[src/rtl/mem_access_unit_if.sv]
// rtl/mem_access_unit_if.sv - single-outstanding request/acknowledge data bus
interface mem_access_unit_if #(
    parameter int ADDR_WIDTH = 32,
    parameter int DATA_WIDTH = 32
);
    logic                  req;
    logic                  we;
    logic [ADDR_WIDTH-1:0] addr;
    logic [3:0]            be;
    logic [DATA_WIDTH-1:0] wdata;
    logic                  ack;
    logic [DATA_WIDTH-1:0] rdata;

    modport master (output req, we, addr, be, wdata, input ack, rdata);
    modport slave  (input req, we, addr, be, wdata, output ack, rdata);
endinterface

[src/rtl/mem_access_unit.sv]
// rtl/mem_access_unit.sv - MEM-stage controller: lane mapping, load extension, bus handshake
// Optional bus watchdog enabled by defining MEM_TIMEOUT_EN.
module mem_access_unit #(
    parameter int ADDR_WIDTH     = 32,
    parameter int DATA_WIDTH     = 32,
    parameter int TIMEOUT_CYCLES = 255
) (
    input  logic                  clk,
    input  logic                  rst_n,
    input  logic                  flush,
    input  logic [ADDR_WIDTH-1:0] addr_in,
    input  logic [DATA_WIDTH-1:0] wdata_in,
    input  logic [1:0]            mem_width_in,
    input  logic                  sign_extend_in,
    input  logic                  mem_rw_in,
    input  logic                  mem_enable_in,
    output logic                  stall_out,
    output logic                  addr_error_out,
    output logic                  done_out,
    output logic [DATA_WIDTH-1:0] rdata_out,
    mem_access_unit_if.master     bus,
    output logic                  bus_err_out
);
    typedef enum logic [1:0] {IDLE, WAIT, DONE} state_t;

    state_t                state_q;
    logic                  req_q, we_q, sign_q, squash_q, done_q, err_q;
    logic [ADDR_WIDTH-1:0] addr_q;
    logic [3:0]            be_q, be_d;
    logic [DATA_WIDTH-1:0] wdata_q, wdata_d, rdata_q, lane, load_d;
    logic [1:0]            width_q;
    logic                  misaligned, start, squash_now, timeout;

    always_comb begin
        misaligned = 1'b0;
        be_d       = 4'b1111;
        wdata_d    = wdata_in;
        unique case (mem_width_in)
            2'd0: begin
                be_d    = 4'b0001 << addr_in[1:0];
                wdata_d = {4{wdata_in[7:0]}};
            end
            2'd1: begin
                misaligned = addr_in[0];
                be_d       = addr_in[1] ? 4'b1100 : 4'b0011;
                wdata_d    = {2{wdata_in[15:0]}};
            end
            default: misaligned = |addr_in[1:0];
        endcase
        if (!mem_rw_in) wdata_d = '0;
    end

    // Lane extraction works on the latched request so the result is independent of the pipeline inputs.
    always_comb begin
        lane = bus.rdata >> {addr_q[1:0], 3'b000};
        unique case (width_q)
            2'd0:    load_d = {{24{sign_q & lane[7]}}, lane[7:0]};
            2'd1:    load_d = {{16{sign_q & lane[15]}}, lane[15:0]};
            default: load_d = lane;
        endcase
        if (we_q) load_d = '0;
    end

    assign start          = (state_q == IDLE) && mem_enable_in && !flush && !misaligned;
    assign addr_error_out = (state_q == IDLE) && mem_enable_in && !flush && misaligned;
    assign stall_out      = start || (state_q == WAIT);
    assign squash_now     = squash_q || flush;

`ifdef MEM_TIMEOUT_EN
    localparam logic [15:0] TO_LAST = 16'(TIMEOUT_CYCLES - 1);
    logic [15:0] cnt_q;
    assign timeout = (cnt_q == TO_LAST);
`else
    assign timeout = 1'b0;
`endif

    always_ff @(posedge clk or negedge rst_n) begin
        if (!rst_n) begin
            state_q  <= IDLE;
            req_q    <= 1'b0;
            we_q     <= 1'b0;
            sign_q   <= 1'b0;
            squash_q <= 1'b0;
            done_q   <= 1'b0;
            err_q    <= 1'b0;
            addr_q   <= '0;
            be_q     <= '0;
            wdata_q  <= '0;
            rdata_q  <= '0;
            width_q  <= '0;
`ifdef MEM_TIMEOUT_EN
            cnt_q    <= '0;
`endif
        end else begin
            done_q <= 1'b0;
            err_q  <= 1'b0;
            unique case (state_q)
                IDLE: begin
                    squash_q <= 1'b0;
                    if (start) begin
                        state_q <= WAIT;
                        req_q   <= 1'b1;
                        we_q    <= mem_rw_in;
                        sign_q  <= sign_extend_in;
                        addr_q  <= addr_in;
                        be_q    <= be_d;
                        wdata_q <= wdata_d;
                        width_q <= mem_width_in;
`ifdef MEM_TIMEOUT_EN
                        cnt_q   <= '0;
`endif
                    end
                end
                WAIT: begin
                    if (flush) squash_q <= 1'b1;
                    if (bus.ack) begin
                        state_q <= DONE;
                        req_q   <= 1'b0;
                        done_q  <= !squash_now;
                        rdata_q <= squash_now ? '0 : load_d;
                    end else if (timeout) begin
                        state_q <= DONE;
                        req_q   <= 1'b0;
                        done_q  <= !squash_now;
                        rdata_q <= '0;
                        err_q   <= 1'b1;
                    end
`ifdef MEM_TIMEOUT_EN
                    else begin
                        cnt_q <= cnt_q + 16'd1;
                    end
`endif
                end
                default: state_q <= IDLE;
            endcase
        end
    end

    assign done_out    = done_q;
    assign rdata_out   = rdata_q;
    assign bus_err_out = err_q;
    assign bus.req     = req_q;
    assign bus.we      = we_q;
    assign bus.addr    = {addr_q[ADDR_WIDTH-1:2], 2'b00};
    assign bus.be      = be_q;
    assign bus.wdata   = wdata_q;
endmodule

[src/flat_wrapper.sv]
// flat-port wrapper written by rule: the top's interface ports become plain ports
module mem_access_unit_flat 
#(
    parameter int ADDR_WIDTH     = 32,
    parameter int DATA_WIDTH     = 32,
    parameter int TIMEOUT_CYCLES = 255
)
  (clk, rst_n, flush, addr_in, wdata_in, mem_width_in, sign_extend_in, mem_rw_in, mem_enable_in, stall_out, addr_error_out, done_out, rdata_out, bus_err_out, bus_req, bus_we, bus_addr, bus_be, bus_wdata, bus_ack, bus_rdata);
  mem_access_unit_if #(.ADDR_WIDTH(ADDR_WIDTH), .DATA_WIDTH(DATA_WIDTH)) bus_i ();
  input  logic clk;
  input  logic rst_n;
  input  logic flush;
  input  logic [ADDR_WIDTH-1:0] addr_in;
  input  logic [DATA_WIDTH-1:0] wdata_in;
  input  logic [1:0] mem_width_in;
  input  logic sign_extend_in;
  input  logic mem_rw_in;
  input  logic mem_enable_in;
  output logic stall_out;
  output logic addr_error_out;
  output logic done_out;
  output logic [DATA_WIDTH-1:0] rdata_out;
  output logic bus_err_out;
  output wire logic [$bits(bus_i.req)-1:0] bus_req;
  output wire logic [$bits(bus_i.we)-1:0] bus_we;
  output wire logic [$bits(bus_i.addr)-1:0] bus_addr;
  output wire logic [$bits(bus_i.be)-1:0] bus_be;
  output wire logic [$bits(bus_i.wdata)-1:0] bus_wdata;
  input wire logic [$bits(bus_i.ack)-1:0] bus_ack;
  input wire logic [$bits(bus_i.rdata)-1:0] bus_rdata;
  assign bus_req = bus_i.req;
  assign bus_we = bus_i.we;
  assign bus_addr = bus_i.addr;
  assign bus_be = bus_i.be;
  assign bus_wdata = bus_i.wdata;
  assign bus_i.ack = bus_ack;
  assign bus_i.rdata = bus_rdata;
  mem_access_unit #(.ADDR_WIDTH(ADDR_WIDTH), .DATA_WIDTH(DATA_WIDTH), .TIMEOUT_CYCLES(TIMEOUT_CYCLES)) u_core (.clk(clk), .rst_n(rst_n), .flush(flush), .addr_in(addr_in), .wdata_in(wdata_in), .mem_width_in(mem_width_in), .sign_extend_in(sign_extend_in), .mem_rw_in(mem_rw_in), .mem_enable_in(mem_enable_in), .stall_out(stall_out), .addr_error_out(addr_error_out), .done_out(done_out), .rdata_out(rdata_out), .bus(bus_i), .bus_err_out(bus_err_out));
endmodule
[config.mk]
export PLATFORM = ihp-sg13g2
export DESIGN_NAME = mem_access_unit_flat
export DESIGN_NICKNAME = d
export VERILOG_FILES = /design/src/rtl/mem_access_unit_if.sv /design/src/rtl/mem_access_unit.sv /design/src/flat_wrapper.sv
export SDC_FILE = /design/constraint.sdc
export NUM_CORES = 1
export LEC_CHECK = 0
export ABC_AREA = 1
export BUFFER_PORTS_ARGS = -buffer_cell sg13g2_buf_2
export CAP_MARGIN = 20
export CORE_UTILIZATION = 53
export CTS_BUF_LIST = sg13g2_buf_4
export DETAILED_ROUTE_END_ITERATION = 8
export PLACE_DENSITY = 0.84
export RECOVER_POWER = 100
export SKIP_LAST_GASP = 1
export SYNTH_ARGS = -nofsm -noshare
export SYNTH_HDL_FRONTEND = slang
export SYNTH_SLANG_ARGS = --single-unit
export TNS_END_PERCENT = 1
[constraint.sdc]
create_clock -name clk -period 1.35 [get_ports clk]
set_input_delay 0.27 -clock clk [delete_from_list [all_inputs] [get_ports clk]]
set_output_delay 0.27 -clock clk [all_outputs]
set_load 0.01 [all_outputs]
==> results of run 1 <==
-- sequential cells by signal, summed over array words and instances (netlist names) --
register and cells:
u_core.state_q 2, u_core.rdata_out 32, u_core.width_q 2, u_core.sign_q 1, u_core.bus.be 4, u_core.addr_q 32, u_core.bus.we 1, u_core.bus.req 1
u_core.done_out 1, u_core.bus.wdata 32, u_core.squash_q 1
-- synthesized netlist by cell type --
cell      number
a21o_1         2
a21oi_1       27
a22oi_1        2
buf_1         41
buf_16         3
buf_2         15
buf_4          8
buf_8          6
dfrbpq_1     109
inv_1        103
inv_2          2
inv_4          5
mux2_1         7
nand2_1      163
nand2_2       24
nand2b_1      17
nand2b_2       6
nand3_1       32
nor2_1        15
nor2_2         2
nor2b_1        2
nor2b_2        2
nor3_1         3
o21ai_1      122
tielo          1
-- metal layers --
metal / vias up / GRT usage / share of wire
Metal1: 2782 / - / -
Metal2: 2207 / 0.242 / 0.52
Metal3: 92 / 0.168 / 0.47
Metal4: 5 / 0 / 0.015
Metal5: - / 0 / 0.00069
-- repair_timing --
item | 4_1_cts | 5_1_grt
gates resized for setup | 4 | 5
pin swaps | 2 | 1
gates cloned | 0 | 0
endpoints found under the setup margin | 1 | 54
hold buffers | 0 | 0
setup buffers | 4 | 1
-- logic make-up (layout without fill, tap and decap cells) --
family,count (synthesis),count (layout)
other cells,1,3
simple gates,266,266
flops,109,109
mux,7,7
buf+inv,183,426
compound gates,153,153
-- worst max-delay path, stage by stage, from the launching register on --
cell      delay (ns)
dfrbpq_2        0.21
inv_4           0.03
nand2_2         0.04
nor3_2          0.13
nand2_2         0.10
buf_8           0.09
nand2_2         0.03
buf_2           0.09
-- power by group --
part | internal (mW) | switching (mW)
Clock | 0.468 | 0.665
Combinational | 1.02 | 1.22
Sequential | 5.48 | 0.301
Total | 6.97 | 2.19
-- through the flow --
| step | setup TNS (ns) | hold slack (ns) | total power, mW | std cells |
|---|---|---|---|---|
| after global routing | -0.0475 | 0.104 | 9.61 | 964 |
| after detailed placement | -0.0152 | 0.282 | 8.09 | 939 |
| after floorplan | 0 | 0.265 | 7.10 | 721 |
| after CTS | 0 | 0.107 | 9.22 | 963 |
| after global placement | 0 | 0.275 | 8.03 | 939 |
| final | 0 | 0.148 | 9.15 | 964 |
-- how the worst max path moves through the flow --
stage	startpoint	endpoint	slack (ns)	depth (start not counted)
6_report	u_core.state_q[1]	stall_out	0.09	7
5_1_grt	u_core.state_q[1]	stall_out	-0.03	7
4_1_cts	u_core.state_q[1]	stall_out	0.007	7
3_5_place_dp	mem_enable_in	u_core.addr_q[18]	-0.01	8
3_3_place_gp	mem_enable_in	u_core.addr_q[17]	0.04	8
2_1_floorplan	mem_width_in[1]	stall_out	0.22	7
-- layout make-up --
class,count,share of cell area
inverters,110,0.0501
repair buffers,296,0.211
tie cells,3,0.00172
clock buffers,17,0.0195
flip-flops and latches,109,0.422
multi-input cells,426,0.294
clock inverters,3,0.00129
==> results.yml, run 1 <==
drt:
  vias_per_cell: 5.28
  vias: 5086
  metal2Wirelength_um: 12100
  antenna_left: 0
  drc_errors: 0
  post_drt_wl_per_cell_um: 24.2
  dr.pass1.iters: 4
  metal4_length_um: 351
  wl_um: 23400
  wl_metal3_um: 10900
  first_iter_violations: 244
cells_and_area:
  area_growth_pct: 20.3
  final_cell_area_um2: 12600
  drive_gt1_frac: 0.290
  final_cell_mix: "buf_2 (208), nand2_1 (160), o21ai_1 (122), dfrbpq_1 (108), inv_1 (106)"
  final_util: 0.663
  seq_area_um2: 5340
  multi_input_area_um2: 3720
  nets: 1068
  num-fill-cells: 974
  final_common_cell: "buf_2"
  diodes: 0
synth:
  yosys.area.top_type: "dfrbpq_1"
  synth-xor-area-share: 0
  syn_area_um2: 10500
  synthSimpleGateAreaFrac: 0.207
  synth_seq_area_share: 0.508
  yosys_warnings: 1
  synth_area_leaders: "dfrbpq_1 (51%), nand2_1 (11%), o21ai_1 (11%)"
  synth_mux_area_frac: 0.0121
  syn_inst: 719
  synth-compound-area-share: 0.133
  postSynthAreaPerCell_um2: 14.6
  synth_cell_type_count: 25
  yosysTopAreaCellShare: 0.508
  ys_seq_elements: 109
  synth_comb_area_leader: "simple AND/OR/NAND/NOR gates"
worst_setup_path:
  reg2reg_to: "u_core.bus.wdata[13]"
  arrival_ns: 0.99
  r2r_cells: 12
  rr_startpoint: "u_core.state_q[1]"
  endpoint_kind: "primary output"
  rrSetupSlack_ns: 0.11
  crit_type: "register to primary output"
  worstPathMaxFanout: 3
  critPathLaunchType: "register"
  required_ns: 1.08
sta:
  skew_ns: 0.00980
  rsz0062_at_grt: "true"
  finalSetupViolations: 0
  finalCriticalPeriod_ns: 1.26
  relSlewSlack: 0.901
  final-hold-violation-count: 0
  fin_crit_sh: 0.936
  worst_slack_ns: 0.0863
  worst_pin_slew_ns: 0.247
  drv_fanout: 1
  fmax_ghz: 0.791
  slew_viol_final: 0
clocking:
  clkTransAtPathRegs_ns: 0.05
  tritoncts: "built"
  numClockSinks: 109
  cts_max_path_buffers: 2
  worstSkewPairLatency_ns: 0.29
  root_buffer: "buf_4"
  cts_max_level: 4
  cts_buffers: 17
hold_path:
  min_path_type: "primary input to register"
  hp-start: "bus_ack"
  whs_path_depth: 2
  hold_path_end: "u_core.state_q[0]"
placed_design:
  dp_hpwl_um: 19500
  placed_cell_area_um2: 12400
  globalplace.congestion: 0.593
  place_ws_ns: -0.0146
  portBuffers: 207
floorplan:
  std_cell_rows: 36
  dieArea_um2: 30900
  die_width_um: 176
  tap_cells: 0
  die_y_um: 176
  core_area_um2: 19100
  start_util: 0.551
  io-pin-count: 211
grt:
  grt-ovfl-total: 0
  antenna_found_initial: 0
  track_usage: 0.101
  grt_max_degree: 17
  grt_pass1_vias: 5251
  grt_first_pass_wirelength_um: 35300
job:
  maxCapViolations: 0
power:
  p_leak_nw: 479
  max-vdd-ir-drop_uv: 7810
  powerDensity_nw_per_um2: 724
outcome:
  violations: "fanout limit"
  outcome: "finished with violations"
(Power assumes the default switching activity.)
==> run 2, diff against run 1 <==
Settings changed: CORE_ASPECT_RATIO set to 1.75, CORE_UTILIZATION 53 to 57, PLACE_DENSITY 0.84 to 0.89.
Clock period 1.35 ns to 1.58 ns, I/O delays scaled along.
==> run 2 against run 1 <==
  * The run still ends with fanout limit unresolved
  * Count of clock-buffer cells in the layout is the same
  * Clock skew shrank 0.0038 ns
  * Worst setup slack better by 0.050 ns
  * Power fell by 16%
  * Design area shrank 3.0%
  * Largest power group unchanged
==> results.yml, run 2 (same netlist as run 1, synthesis figures left out) <==
worst_setup_path:
  required_ns: 1.26
  critPathLaunch: "u_core.state_q[1]"
  endpoint_kind: "primary output"
  worstPathMaxFanout: 7
  slowest_stage: "dfrbpq_1"
  critPathTopFamily: "simple AND/OR/NAND/NOR gates"
  rr_startpoint: "u_core.state_q[1]"
  path_buf_inv: 3
  path_cells: "inv_2 -> nand2_1 -> nor3_1 -> nand2_2 -> buf_1 -> nand2_1 -> buf_1"
  critPathLaunchType: "register"
  crit_type: "register to primary output"
  max_stage_delay_ns: 0.19
  arrival_ns: 1.13
power:
  combPwrFrac: 0.236
  intPower_mw: 5.80
  power.share.switching: 0.246
  powerDensity_nw_per_um2: 627
  p_switching_mw: 1.89
  p_leak_nw: 428
  max-vdd-ir-drop_uv: 7850
  clockPowerShare: 0.124
  seqPwrFrac: 0.640
floorplan:
  start_util: 0.578
  die_width_um: 138
  die_y_um: 215
  std_cell_rows: 47
  dieArea_um2: 29500
  tap_cells: 0
  io-pin-count: 211
  core_area_um2: 18200
clocking:
  cts_max_level: 4
  worstSkewPairLatency_ns: 0.30
  root_buffer: "buf_4"
  numClockSinks: 109
  cts_buffers: 17
  cts_max_path_buffers: 2
  tritoncts: "built"
  clkTransAtPathRegs_ns: 0.05
placed_design:
  portBuffers: 207
  place_ws_ns: 0.0298
  globalplace.congestion: 0.606
  dp_hpwl_um: 20400
grt:
  grt-ovfl-total: 0
  grt_pass1_vias: 5089
  grt_first_pass_wirelength_um: 35000
  antenna_found_initial: 0
  grt_max_degree: 17
  track_usage: 0.109
sta:
  fin_crit_sh: 0.914
  finalSetupViolations: 0
  worst_slack_ns: 0.137
  skew_ns: 0.00598
  rsz0062_at_grt: "false"
  finalCriticalPeriod_ns: 1.44
  fin_setup_tns_ns: 0
  fmax_ghz: 0.693
  drv_fanout: 1
  worst_pin_slew_ns: 0.323
  relSlewSlack: 0.871
  slew_viol_final: 0
  final-hold-violation-count: 0
hold_path:
  min_path_type: "primary input to register"
  hp-start: "bus_ack"
drt:
  drc_errors: 0
  first_iter_violations: 389
  antenna_left: 0
  post_drt_wl_per_cell_um: 24.8
  vias_per_cell: 5.56
  vias: 5314
  wl_um: 23700
  dr.pass1.iters: 4
cells_and_area:
  final_common_cell: "buf_1"
  nets: 1060
  area_growth_pct: 16.7
  drive_gt1_frac: 0.172
  diodes: 0
  final_cell_mix: "buf_1 (181), nand2_1 (162), o21ai_1 (122), dfrbpq_1 (109), inv_1 (107)"
  num-fill-cells: 963
outcome:
  outcome: "finished with violations"
  violations: "fanout limit"
job:
  maxCapViolations: 0
run 2: worst paths after layout:
kind / end / slack, ns / cells after the start
worst min register to register: u_core.rdata_out[20] / 0.29 / 2
worst max register to register: u_core.bus.wdata[26] / 0.23 / 8
max in group asynchronous: u_core.rdata_out[9] / 0.71 / 3
worst max-delay path: stall_out / 0.14 / 7
min in group asynchronous: u_core.bus.wdata[23] / 0.33 / 1
worst min-delay path: u_core.state_q[0] / 0.18 / 2
run 2: cell type report:
| type | count | area [um2] | share of cell area |
|---|---|---|---|
| tie cells | 3 | 21.8 | 0.00178 |
| clock inverters | 3 | 16.3 | 0.00133 |
| inverters | 110 | 624 | 0.0509 |
| repair buffers | 288 | 2310 | 0.189 |
| flip-flops and latches | 109 | 5340 | 0.435 |
| multi-input cells | 426 | 3700 | 0.302 |
| clock buffers | 17 | 247 | 0.0201 |
run 2: repair_timing:
action	CTS	global route
setup buffers	0	0
gates resized for setup	0	1
endpoints found under the setup margin	0	1
hold buffers	0	0
run 2: power groups by stage:
| stage | Combinational (mW) | Sequential (mW) | Clock (mW) |
|---|---|---|---|
| after floorplan | 1.05 | 5.02 | 0 |
| after global placement | 1.93 | 4.97 | 0 |
| after detailed placement | 1.97 | 4.99 | 0 |
| after CTS | 1.97 | 4.94 | 0.981 |
| after global routing | 2.02 | 4.98 | 1.08 |
| final | 1.82 | 4.92 | 0.953 |
run 2: metal layers:
metal	global-route usage	up-vias	part of all wire	routed length [um]
Metal1	-	2774	-	-
Metal5	0	-	0	0
Metal4	0.0189	0	0.073	1740
Metal2	0.290	2358	0.52	12300
Metal3	0.150	182	0.41	9640
run 2: metrics by stage:
stage                      util  std cells  area (um2)  hold slack, ns  power, mW
after floorplan               -        721       10500           0.265       6.07
after global placement    0.673        936       12200           0.277       6.90
after detailed placement  0.673        936       12200           0.282       6.96
after CTS                 0.688        956       12500           0.160       7.89
after global routing      0.675        956       12300           0.138       8.07
final                     0.675        956       12300           0.181       7.69
==> run 3, diff against run 2 <==
Settings changed: CELL_PAD_IN_SITES_DETAIL_PLACEMENT set to 2, CELL_PAD_IN_SITES_GLOBAL_PLACEMENT set to 2, CORE_UTILIZATION 57 to 35, PLACE_DENSITY 0.89 to not set, PLACE_DENSITY_LB_ADDON set to 0.1.
==> run 3 against run 2 <==
  * Wire length increased by 28%
  * Final cell count rose by 0.73%
  * Worst hold slack gained 0.0013 ns
  * The flow still finishes with violations (fanout limit)
  * Worst setup slack better by 0.015 ns
  * Largest cell class unchanged
  * Critical endpoint unchanged
==> results.yml, run 3 (same netlist as run 1, synthesis figures left out) <==
outcome:
  outcome: "finished with violations"
  violations: "fanout limit"
sta:
  skew_ns: 0.0125
  fmax_ghz: 0.700
  slew_viol_final: 0
  final-hold-violation-count: 0
  finalCriticalPeriod_ns: 1.43
  fin_crit_sh: 0.904
  finalSetupViolations: 0
  relSlewSlack: 0.900
  worst_pin_slew_ns: 0.252
  drv_fanout: 1
  fin_setup_tns_ns: 0
  rsz0062_at_grt: "false"
cells_and_area:
  final_cell_area_um2: 12400
  diodes: 0
  final_cell_mix: "buf_1 (177), nand2_1 (162), o21ai_1 (122), buf_2 (112), dfrbpq_1 (108)"
  final_common_cell: "buf_1"
  drive_gt1_frac: 0.185
  num-fill-cells: 2105
  nets: 1067
  area_growth_pct: 18.1
hold_path:
  whs_path_depth: 3
  min_path_type: "primary input to register"
  hp-start: "addr_in[18]"
  hold_path_end: "u_core.addr_q[18]"
floorplan:
  dieArea_um2: 43900
  io-pin-count: 211
  core_area_um2: 29600
  start_util: 0.355
  die_width_um: 166
  tap_cells: 0
  std_cell_rows: 60
  die_y_um: 264
grt:
  grt_max_degree: 17
  grt_first_pass_wirelength_um: 44900
  grt-ovfl-total: 0
  track_usage: 0.0938
  grt_pass1_vias: 5836
  antenna_found_initial: 0
worst_setup_path:
  arrival_ns: 1.11
  critPathLaunch: "u_core.state_q[1]"
  path_cells: "inv_2 -> nand2_1 -> nor3_2 -> buf_2 -> nand2_2 -> buf_8 -> nand2_1 -> buf_2"
  max_stage_delay_ns: 0.20
  r2r_cells: 5
  rrSetupSlack_ns: 0.24
  rr_startpoint: "u_core.addr_q[0]"
  slowest_stage: "dfrbpq_2"
  worstPathMaxFanout: 4
  crit_type: "register to primary output"
  required_ns: 1.26
  endpoint_kind: "primary output"
  critPathLaunchType: "register"
  reg2reg_to: "u_core.rdata_out[0]"
drt:
  post_drt_wl_per_cell_um: 31.5
  first_iter_violations: 250
  metal4_length_um: 316
  metal2Wirelength_um: 17500
  routed.top_layer: "Metal5"
  wl_um: 30300
  vias_per_cell: 5.56
  drc_errors: 0
  vias: 5351
  wl_metal3_um: 12500
  dr.pass1.iters: 4
  antenna_left: 0
job:
  maxCapViolations: 0
clocking:
  clkTransAtPathRegs_ns: 0.06
  cts_hold_buffers: 0
  tritoncts: "built"
  worstSkewPairLatency_ns: 0.31
  cts_max_path_buffers: 2
  cts_buffers: 17
  root_buffer: "buf_4"
  cts_max_level: 4
  numClockSinks: 109
power:
  finalPower_mw: 7.85
  max-vdd-ir-drop_uv: 10100
  powerDensity_nw_per_um2: 633
  p_leak_nw: 1090
placed_design:
  globalplace.congestion: 0.590
  portBuffers: 207
  placed_cell_area_um2: 12300
  dp_hpwl_um: 26100
## run 3: worst max-delay path by stage
stage                                      to  slack, ns  depth (start not counted)
after global placement    u_core.bus.wdata[2]       0.16                         11
final                               stall_out       0.15                          8
after floorplan                     stall_out       0.36                          7
after global routing                stall_out      0.002                          8
after CTS                           stall_out       0.06                          8
after detailed placement    u_core.addr_q[27]       0.06                         10
## run 3: where the power goes
part	switching, mW	internal (mW)
Sequential	0.272	4.68
Combinational	1.14	0.735
Clock	0.627	0.401
## run 3: worst max-delay path: cells and delay by family, from the launching register on
family	cells	cell delay (ns)
flip-flops	1	0.20
buffers and inverters	4	0.33
AND/OR/NAND/NOR	4	0.29
## run 3: cell type report
type,count,area [um2],share of cell area
clock buffers,17,247,0.0199
clock inverters,3,16.3,0.00132
inverters,110,630,0.0507
multi-input cells,426,3710,0.299
flip-flops and latches,109,5340,0.430
tie cells,3,21.8,0.00175
repair buffers,295,2440,0.197
## run 3: routing by layer
metal   GRT usage  up-vias
Metal1          -     2788
Metal2      0.258     2500
Metal3      0.133       61
Metal4          0        2
Metal5          0        -
## run 3: what timing repair did
action | in CTS | in global routing
hold endpoints to repair | 0 | 0
setup buffers | 0 | 1
endpoints found under the setup margin | 0 | 1
resized for setup | 0 | 5
## run 3: stage by stage
step                utilization  cells  worst slack [ns]  hold slack, ns
floorplan                     -    721             0.362           0.265
global placement          0.416    942             0.161           0.278
detailed placement        0.416    942            0.0611           0.282
CTS                       0.425    962            0.0562           0.158
global route              0.419    963           0.00183           0.141
finish                    0.419    963             0.152           0.182
